===== src/rtl/reaction_round_ctrl.sv =====
// Reaction-timer round controller: random pre-go delay, GO LED, ms reaction count.
// Latency: start -> busy next cycle; press at edge M -> done pulse and rt_ms valid in the cycle after M.
// Optional feature macro EARLY_PRESS_EN: a press during the pre-go wait ends the round as a cheat.
module reaction_round_ctrl #(
  parameter int CLK_HZ  = 50_000_000,
  parameter int MIN_MS  = 1000,
  parameter int STEP_MS = 250,
  parameter int MAX_MS  = 9999,
  parameter int RT_W    = 14
) (
  input  logic            clk,
  input  logic            reset,
  input  logic            start,
  input  logic            button,
  input  logic [3:0]      rnd,
  output logic            led_go,
  output logic            busy,
  output logic            done,
  output logic            cheat,
  output logic            timeout,
  output logic [RT_W-1:0] rt_ms
);

  localparam int TICK = CLK_HZ / 1000;
  localparam int PW   = (TICK > 1) ? $clog2(TICK) : 1;
  localparam int DMAX = MIN_MS + 15 * STEP_MS;
  localparam int CMAX = (DMAX > MAX_MS) ? DMAX : MAX_MS;
  // Counter is never narrower than 16 bits so delay_ms is computed without truncation.
  localparam int CW   = ($clog2(CMAX + 1) < 16) ? 16 : $clog2(CMAX + 1);

  typedef enum logic [1:0] {S_IDLE, S_WAIT, S_GO, S_SHOW} state_t;

  state_t          state_q, state_d;
  logic [PW-1:0]   presc_q, presc_d;
  logic [CW-1:0]   ms_q, ms_d;
  logic [3:0]      rnd_q, rnd_d;
  logic [RT_W-1:0] rt_q, rt_d;
  logic            btn_q;
  logic            done_q, done_d;
  logic            cheat_q, cheat_d;
  logic            timeout_q, timeout_d;

  logic            press;
  logic            tick;
  logic [CW-1:0]   delay_ms;
  logic [CW-1:0]   ms_inc;

  // Rising edge of the button only, so a press held into GO never counts.
  assign press    = button & ~btn_q;
  assign tick     = (presc_q == PW'(TICK - 1));
  assign delay_ms = CW'(MIN_MS) + CW'(rnd_q) * CW'(STEP_MS);
  assign ms_inc   = ms_q + CW'(1);

  // Next-state, counters and result capture.
  always_comb begin
    state_d   = state_q;
    presc_d   = tick ? '0 : presc_q + PW'(1);
    ms_d      = ms_q;
    rnd_d     = rnd_q;
    rt_d      = rt_q;
    done_d    = 1'b0;
    cheat_d   = cheat_q;
    timeout_d = timeout_q;
    case (state_q)
      S_IDLE, S_SHOW: begin
        if (start) begin
          rnd_d     = rnd;
          cheat_d   = 1'b0;
          timeout_d = 1'b0;
          ms_d      = '0;
          state_d   = S_WAIT;
        end
      end
      S_WAIT: begin
`ifdef EARLY_PRESS_EN
        if (press) begin
          cheat_d = 1'b1;
          rt_d    = '0;
          done_d  = 1'b1;
          state_d = S_SHOW;
        end else
`endif
        if (tick) begin
          if (ms_inc == delay_ms) begin
            ms_d    = '0;
            state_d = S_GO;
          end else begin
            ms_d = ms_inc;
          end
        end
      end
      S_GO: begin
        // A press beats a coincident timeout tick and reports the pre-tick count.
        if (press) begin
          rt_d    = RT_W'(ms_q);
          done_d  = 1'b1;
          state_d = S_SHOW;
        end else if (tick) begin
          if (ms_inc == CW'(MAX_MS)) begin
            rt_d      = RT_W'(MAX_MS);
            timeout_d = 1'b1;
            done_d    = 1'b1;
            state_d   = S_SHOW;
          end else begin
            ms_d = ms_inc;
          end
        end
      end
      default: state_d = S_IDLE;
    endcase
    // Every state entry restarts the ms prescaler so the first tick lands TICK cycles later.
    if (state_d != state_q) presc_d = '0;
  end

  // State and datapath registers with synchronous reset.
  always_ff @(posedge clk) begin
    if (reset) begin
      state_q   <= S_IDLE;
      presc_q   <= '0;
      ms_q      <= '0;
      rnd_q     <= '0;
      rt_q      <= '0;
      btn_q     <= 1'b0;
      done_q    <= 1'b0;
      cheat_q   <= 1'b0;
      timeout_q <= 1'b0;
    end else begin
      state_q   <= state_d;
      presc_q   <= presc_d;
      ms_q      <= ms_d;
      rnd_q     <= rnd_d;
      rt_q      <= rt_d;
      btn_q     <= button;
      done_q    <= done_d;
      cheat_q   <= cheat_d;
      timeout_q <= timeout_d;
    end
  end

  assign led_go  = (state_q == S_GO);
  assign busy    = (state_q == S_WAIT) || (state_q == S_GO);
  assign done    = done_q;
  assign cheat   = cheat_q;
  assign timeout = timeout_q;
  assign rt_ms   = rt_q;

endmodule


===== config.mk =====
export PLATFORM = asap7
export DESIGN_NAME = reaction_round_ctrl
export DESIGN_NICKNAME = d
export VERILOG_FILES = /design/src/rtl/reaction_round_ctrl.sv
export SDC_FILE = /design/constraint.sdc
export NUM_CORES = 1
export LEC_CHECK = 0
export BUFFER_PORTS_ARGS = -buffer_cell BUFx2_ASAP7_75t_R
export CORE_ASPECT_RATIO = 1.1
export CORE_UTILIZATION = 45
export CORNER = BC
export CTS_CLUSTER_DIAMETER = 50
export DETAILED_ROUTE_END_ITERATION = 10
export HOLD_SLACK_MARGIN = 5.0
export MAX_ROUTING_LAYER = M5
export PLACE_DENSITY = 0.64
export SLEW_MARGIN = 20
export SYNTH_ARGS = -nofsm -noshare
export SYNTH_HDL_FRONTEND = slang
export SYNTH_SLANG_ARGS = --single-unit

===== constraint.sdc =====
# times in ps, capacitances in fF
create_clock -name clk -period 350 [get_ports clk]
set_clock_uncertainty 20 [all_clocks]
set_input_delay 70 -clock clk [delete_from_list [all_inputs] [get_ports clk]]
set_output_delay 70 -clock clk [all_outputs]
set_load 3 [all_outputs]

==> results of run 1 <==
[state kept, by name, summed over array words and instances (netlist names)]
name / count
timeout: 1
btn_q: 1
state_q: 2
rnd_q: 4
rt_ms: 14
done: 1
presc_q: 16
ms_q: 16
[layout make-up]
class	instances	share of cell area [%]
multi-input combinational	255	53.8
sequential	55	30.7
timing repair buffer	38	5.67
tap	78	4.36
inverter	42	3.52
clock inverter	3	1.12
clock buffer	5	0.698
tie	1	0.0838
[power breakdown]
group	internal (W)	switching [W]	total (W)	leakage (nW)
Sequential	0.000240	0.00000624	0.000246	9.04
Combinational	0.0000302	0.0000319	0.0000621	23.0
Clock	0.0000308	0.0000907	0.000121	0.540
[routing by layer]
metal	up-vias	routed length (um)
M1	1349	-
M7	-	0
M5	0	20
M6	0	0
M4	25	43
M2	1866	363
M3	133	486
[worst max-delay path, cell delays in order, from the launching register on]
cell and delay, ps:
DFFHQNx1 45, BUFx3 21, OR5x1 45, OR3x1 33, XOR2x2 23, AND2x2 14, OR5x1 39, OA21x2 36
AO22x1 27, AO22x1 19
[cells by family after synthesis]
| family | after synthesis |
|---|---|
| xor gates and xnor gates | 21 |
| buffers and inverters | 70 |
| other | 1 |
| and+or+nand+nor | 153 |
| DFF | 55 |
| AOI/OAI and AO/OA | 81 |
[placed cells by master, fill, tap and decap left out, types with 7 or more instances in the layout]
cell type   n
DFFHQNx1   55
INVx1      42
BUFx2      30
AND2x2     23
OR3x1      22
NAND2x1    20
NOR2x1     19
AND3x1     16
XNOR2x2    15
AO21x1     14
BUFx3      13
OA21x2     12
OR2x2      12
AO221x1    11
AND4x1     10
OAI22x1     9
OA211x2     9
AND3x2      7
AOI21x1     7
[worst min-delay path by stage]
stage / startpoint / endpoint / slack (ps)
floorplan: presc_q[3] / presc_q[3] / 24
global placement: presc_q[3] / presc_q[3] / 25
detailed placement: presc_q[3] / presc_q[3] / 26
CTS: button / btn_q / 15
global route: button / btn_q / 13
finish: button / btn_q / 16
[metrics by stage]
| stage | setup slack (ps) | util [%] | area [um2] | cells |
|---|---|---|---|---|
| after CTS | 26.8 | 50.4 | 52.2 | 477 |
| after global placement | 32.3 | 49.5 | 51.2 | 469 |
| final | 25.9 | 50.4 | 52.2 | 477 |
| after global routing | 16.7 | 50.4 | 52.2 | 477 |
| after detailed placement | 27.4 | 49.5 | 51.2 | 469 |
| after floorplan | 32.2 | - | 48.3 | 381 |
==> impl_metrics.json, run 1 <==
{
  "status": "finished, final reports clean",
  "vias_per_cell": 7.07,
  "fin_crit_ps": 324,
  "fmax_mhz": 3090,
  "peakVddDrop_mv": 3.32,
  "wl_per_cell_um": 1.92,
  "clk_latency_ps": 48,
  "dp_hpwl_um": 686,
  "cts_root_buffer": "BUFx2",
  "p_per_area_mw_per_mm2": 8230,
  "grt_use_m4_pct": 1.74,
  "drv_slew": 0,
  "synth.distinct_cells": 36,
  "setup_viol": 0,
  "vias": 3373,
  "busiest_layer": "M2",
  "drc": 0,
  "synthAdderAreaFrac_pct": 0,
  "hp-class": "input pin to register",
  "gr-usage-m3_pct": 16.1,
  "rsz0062_at_grt": "false",
  "critPathLaunch": "ms_q[3]",
  "cts_resized": 0,
  "synth.avg_cell_area_um2": 0.127,
  "areaGrowthSynthToFinish_pct": 8.09,
  "multi_input_area_um2": 28.1,
  "clock-sinks": 55,
  "reg2reg_setup_slack_ps": 26,
  "io_buffers": 25,
  "n_fill_cell": 577,
  "synth_commonest_cells": "DFFHQNx1 (55), INVx1 (42), AND2x2 (23), OR3x1 (22)",
  "reg2reg_depth": 9,
  "cts_tree": "done",
  "core_um2": 103,
  "fin_setup_tns_ps": 0,
  "finalCritPeriodShare_pct": 92.6,
  "finalPower_w": 0.000430,
  "cp_data_arrival_time_ps": 352,
  "synth_compound_area_share_pct": 20.8,
  "track_usage_pct": 9.77,
  "grt_max_degree": 27,
  "worstSetupPathType": "register to register",
  "p_leak_nw": 32.6,
  "crit_end": "ms_q[7]",
  "worst_pin_slew_ps": 137,
  "hold_viol": 0,
  "endpoint_kind": "register",
  "ys_seq_elements": 55,
  "drive_gt1_share_pct": 34.3,
  "fp.dieW_um": 11.9,
  "wirelength_um": 914,
  "fin_hold_ws_ps": 15.9,
  "first_iter_violations": 82,
  "cp.required_ps": 378,
  "ant_nets": 0,
  "maxCapViolations": 0,
  "worstPathMaxFanout": 13,
  "synthSimpleGateAreaFrac_pct": 30.4,
  "yosys_warnings": 1,
  "synth_area_leaders": "DFFHQNx1 (33%), XNOR2x2 (5.0%), AND2x2 (4.2%)",
  "postCtsSetupBuffers": 0,
  "seq_area_frac_synth_pct": 33.2,
  "postSynthCellCount": 381,
  "grt_pass1_wl_mm": 1.48,
  "die_h_um": 12.9,
  "yosys.area.top_type": "DFFHQNx1",
  "hold_depth": 2,
  "drtPass1Iterations": 4,
  "ctsHoldBuffers": 0,
  "nNetsFinal": 406,
  "start_util_pct": 46.7,
  "antennaDiodeCount": 0,
  "startpoint_type": "register",
  "rr_startpoint": "ms_q[3]",
  "synthArstFlopShare_pct": 0,
  "synth_area_um2": 48.3,
  "slew_headroom_pct": 57.2,
  "cts.reportedPaths.clkPinSlew_ps": 43,
  "syn_nets": 389,
  "r2r_end": "ms_q[7]",
  "grtUsagem2_pct": 16.6,
  "num_rows": 39,
  "ios": 27,
  "cts_buffer_depth": 2,
  "die_area_um2": 153,
  "htreeDepth": 2,
  "seqCellArea_um2": 16.0,
  "synth_most_common_cell": "DFFHQNx1",
  "yosys_most_used_dff": "DFFHQNx1",
  "grt_pass1_vias": 3195,
  "yosysTopAreaCellShare_pct": 33.2,
  "synth_comb_area_leader": "simple AND/OR/NAND/NOR gates",
  "overflow": 0,
  "numCtsBuffers": 5,
  "place.gp.congestion": 0.638,
  "synth_xor_area_share_pct": 6.97
}
Power figures use the tool's default switching activity.
==> run 2, diff against run 1 <==
CORE_UTILIZATION = 35   (was 45)
MAX_ROUTING_LAYER = default   (was M5)
PLACE_DENSITY = 0.53   (was 0.64)
==> run 2 against run 1 <==
  * Critical path depth unchanged
  * Wire length up 4.8%
  * Global-route usage is 3.5 points lower
  * Utilization down 11 points
  * Clock power is 36% higher
  * Largest power group unchanged
==> impl_metrics.json, run 2 (synthesis gave the netlist of run 1 again) <==
{
  "r2r_end": "ms_q[7]",
  "htreeDepth": 2,
  "critPathTopFamily": "simple AND/OR/NAND/NOR gates",
  "worst_pin_slew_ps": 73.2,
  "worstSetupPathType": "register to register",
  "core_um2": 135,
  "reg2reg_depth": 9,
  "cts_tree": "done",
  "fin_crit_ps": 324,
  "rsz0062_at_grt": "false",
  "wl_per_cell_um": 1.95,
  "endpoint_kind": "register",
  "overflow": 0,
  "min-delay-start": "button",
  "drive_gt1_share_pct": 34.7,
  "maxCapViolations": 0,
  "slew_headroom_pct": 77.1,
  "n_fill_cell": 708,
  "seqCellArea_um2": 16.0,
  "start_util_pct": 35.7,
  "cp.required_ps": 376,
  "cp_slowest_stage_delay_ps": 46,
  "fp.dieW_um": 13.2,
  "ctsHoldBuffers": 0,
  "track_usage_pct": 6.24,
  "startpoint_type": "register",
  "cts_resized": 0,
  "cts_root_buffer": "BUFx4",
  "fmax_mhz": 3090,
  "drtPass1Iterations": 5,
  "cp_data_arrival_time_ps": 349,
  "postCtsSetupBuffers": 0,
  "areaGrowthSynthToFinish_pct": 9.63,
  "numCtsBuffers": 5,
  "reg2reg_setup_slack_ps": 26,
  "hold_viol": 0,
  "cp_slowest_cell": "OR5x1",
  "worstHoldEndpoint": "btn_q",
  "p_leak_nw": 33.1,
  "grt_pass1_wl_mm": 1.52,
  "first_iter_violations": 72,
  "drv_slew": 0,
  "p_per_area_mw_per_mm2": 8940,
  "final_cell_mix": "DFFHQNx1 (55), INVx1 (42), BUFx2 (25)",
  "io_buffers": 25,
  "clock-sinks": 55,
  "ant_nets": 0,
  "peakVddDrop_mv": 2.71,
  "fin_setup_tns_ps": 0,
  "die_area_um2": 189,
  "num_rows": 45,
  "drc": 0,
  "multi_input_area_um2": 28.1,
  "cts_buffer_depth": 2,
  "hp-class": "input pin to register",
  "wirelength_um": 958,
  "antennaDiodeCount": 0,
  "finalCritPeriodShare_pct": 92.5,
  "grt_max_degree": 21,
  "cts.reportedPaths.clkPinSlew_ps": 23,
  "ios": 27,
  "final_common_cell": "DFFHQNx1",
  "hold_depth": 2,
  "vias": 3373,
  "clk_latency_ps": 47,
  "status": "finished, final reports clean",
  "rr_startpoint": "ms_q[3]",
  "nNetsFinal": 408,
  "die_h_um": 14.3,
  "place.gp.congestion": 0.591,
  "dp_hpwl_um": 727,
  "post-route-util_pct": 39.2,
  "grt_pass1_vias": 3175,
  "worstPathMaxFanout": 13,
  "vias_per_cell": 6.87,
  "setup_viol": 0,
  "crit_chain": "BUFx3 > OR5x1 > OR3x1 > XOR2x2 > AND2x2 > OR5x1 > OA21x2 > AO22x1 > AO22x1",
  "path_buf_inv": 1
}
==> run 2: area by class of cell <==
type,count,area share (%)
multi-input cells,255,53.1
flip-flops and latches,55,30.3
repair buffers,40,5.92
well taps,90,4.96
inverters,42,3.47
clock buffers,7,2.01
clock inverters,1,0.193
tie cells,1,0.0826
==> run 2: power by group <==
| part | total (W) | switching, W | internal, W |
|---|---|---|---|
| Combinational | 0.0000632 | 0.0000322 | 0.0000310 |
| Sequential | 0.000245 | 0.00000630 | 0.000239 |
| Clock | 0.000165 | 0.0000828 | 0.0000819 |
==> run 2: per-layer routing <==
layer / part of all wire, % / vias up / wire (um) / GRT usage [%]
M4: 5.0 / 29 / 48 / 1.36
M7: 0 / - / 0 / 0
M2: 40 / 1876 / 379 / 13.2
M1: - / 1353 / - / -
M5: 2.0 / 0 / 19 / 1.68
M6: 0 / 0 / 0 / 0
M3: 53 / 115 / 510 / 13.8
==> run 2: worst register-to-register path, stage by stage (launching register included) <==
cell      delay, ps
DFFHQNx1         41
BUFx3            21
OR5x1            47
OR3x1            33
XOR2x2           24
AND2x2           15
OR5x1            39
OA21x2           36
AO22x1           30
AO22x1           19
==> run 2: how the worst max path moves through the flow <==
| stage | from | endpoint | slack (ps) | cells after the start |
|---|---|---|---|---|
| 2_1_floorplan | ms_q[3] | presc_q[15] | 32 | 11 |
| 3_3_place_gp | ms_q[3] | ms_q[7] | 26 | 9 |
| 3_5_place_dp | ms_q[3] | ms_q[7] | 25 | 9 |
| 4_1_cts | ms_q[3] | ms_q[7] | 28 | 9 |
| 5_1_grt | ms_q[3] | ms_q[7] | 17 | 9 |
| 6_report | ms_q[3] | ms_q[7] | 26 | 9 |
==> run 2: per-stage QoR <==
step	setup WS, ps	std cells	hold WS, ps	instance area [um2]	total power [W]
after floorplan	32.2	381	24.1	48.3	0.000311
after global placement	25.7	483	25.4	51.8	0.000318
after detailed placement	25.4	483	25.7	51.8	0.000318
after CTS	28.0	491	17.9	52.9	0.000476
after global routing	17.2	491	16.5	52.9	0.000486
final	26.3	491	18.7	52.9	0.000473
==> run 3, diff against run 2 <==
BUFFER_PORTS_ARGS = default   (was -buffer_cell BUFx2_ASAP7_75t_R)
DONT_BUFFER_PORTS = 1   (was default)
PLACE_DENSITY = 0.51   (was 0.53)
==> run 3 against run 2 <==
  * Via count shrank 2.1%
  * Critical path type unchanged
  * Utilization decreased by 1.5 points
  * Cell area decreased by 3.9%
  * Hold slack lost 7.8 ps
  * Wire length rose by 3.9%
  * Combinational power is 6.3% lower
  * Clock-buffer cell count decreased by 1
==> impl_metrics.json, run 3 (synthesis gave the netlist of run 1 again) <==
{
  "status": "finished, final reports clean",
  "p_per_area_mw_per_mm2": 8730,
  "fp.dieW_um": 13.2,
  "drtPass1Iterations": 3,
  "antennaDiodeCount": 0,
  "hp-class": "input pin to register",
  "fin_setup_tns_ps": 0,
  "endpoint_kind": "register",
  "final_common_cell": "DFFHQNx1",
  "cts.reportedPaths.clkPinSlew_ps": 23,
  "numCtsBuffers": 5,
  "dp_hpwl_um": 738,
  "finalCritPeriodShare_pct": 92.9,
  "cp.required_ps": 377,
  "core_um2": 135,
  "die_h_um": 14.3,
  "nNetsFinal": 383,
  "die_area_um2": 189,
  "areaGrowthSynthToFinish_pct": 5.40,
  "min-delay-start": "rnd[0]",
  "wirelength_um": 995,
  "p_leak_nw": 31.4,
  "cts_tree": "done",
  "clock-sinks": 55,
  "grt_max_degree": 27,
  "drc": 0,
  "ctsHoldBuffers": 2,
  "vias": 3301,
  "ant_nets": 0,
  "final_cell_mix": "DFFHQNx1 (55), INVx1 (42), AND2x2 (23)",
  "cts_buffer_depth": 2,
  "fin_crit_ps": 325,
  "ios": 27,
  "pre_cts_ws_ps": 21.8,
  "startpoint_type": "register",
  "worstSetupPathType": "register to register",
  "vias_per_cell": 7.08,
  "fmax_mhz": 3070,
  "worst_pin_slew_ps": 141,
  "slew_headroom_pct": 56.0,
  "finalPower_w": 0.000445,
  "track_usage_pct": 6.43,
  "clk_latency_ps": 47,
  "start_util_pct": 35.7,
  "drive_gt1_share_pct": 30.3,
  "rr_startpoint": "ms_q[4]",
  "setup_ws_ps": 24.7,
  "wl_per_cell_um": 2.14,
  "num_rows": 45,
  "grt_pass1_wl_mm": 1.55,
  "postCtsSetupBuffers": 0,
  "peakVddDrop_mv": 3.40,
  "overflow": 0,
  "htreeDepth": 2,
  "drv_slew": 0,
  "worstPathMaxFanout": 13,
  "cts_root_buffer": "BUFx4",
  "setup_viol": 0,
  "io_buffers": 0,
  "first_iter_violations": 71,
  "cts_resized": 0,
  "place.gp.congestion": 0.552,
  "hold_viol": 0,
  "maxCapViolations": 0,
  "cp_data_arrival_time_ps": 352,
  "critPathLaunch": "ms_q[4]",
  "grt_pass1_vias": 3032,
  "rsz0062_at_grt": "false"
}
==> run 3: cell type report <==
| cell class | count | area [um2] |
|---|---|---|
| Timing Repair Buffer | 15 | 1.34 |
| Tie cell | 1 | 0.0437 |
| Multi-Input combinational cell | 255 | 28.1 |
| Clock inverter | 2 | 0.175 |
| Tap cell | 90 | 2.62 |
| Fill cell | 695 | 84.3 |
| Sequential cell | 55 | 16.0 |
| Clock buffer | 6 | 0.744 |
| Inverter | 42 | 1.84 |
==> run 3: report_power, final <==
group          internal (W)  leakage, nW  switching, W  total [W]
Clock             0.0000580        0.739     0.0000820   0.000140
Sequential         0.000239         9.04    0.00000637   0.000245
Combinational     0.0000291         21.6     0.0000301  0.0000592
==> run 3: path summary, 6_finish.rpt <==
path | to | slack, ps | cells past startpoint
worst max-delay path | ms_q[7] | 25 | 9
worst min-delay path | rnd_q[0] | 11 | 1
worst max register to register | ms_q[7] | 25 | 9
worst min register to register | presc_q[3] | 27 | 2
==> run 3: worst max-delay path, cell delays in order, from the launching register on <==
cell      delay, ps
DFFHQNx1         42
BUFx3            22
OR5x1            46
OR3x1            33
XOR2x2           23
AND2x2           14
OR5x1            39
OA21x2           38
AO22x1           27
AO22x1           19
==> run 3: routing by layer <==
metal	up-vias	wire, um	part of all wire [%]	global-route usage [%]
M7	-	0	0	0
M6	0	0	0	0
M5	0	32	3.2	1.83
M4	37	54	5.4	1.77
M3	125	539	54	14.4
M2	1836	369	37	12.9
M1	1303	-	-	-
==> run 3: metrics by stage <==
stage	utilization [%]	cells	instance area, um2	hold slack [ps]
after global routing	37.7	466	50.9	8.99
after global placement	36.9	456	49.8	25.8
after CTS	37.7	466	50.9	9.29
final	37.7	466	50.9	10.9
after detailed placement	36.9	456	49.8	26.3
after floorplan	-	381	48.3	24.1
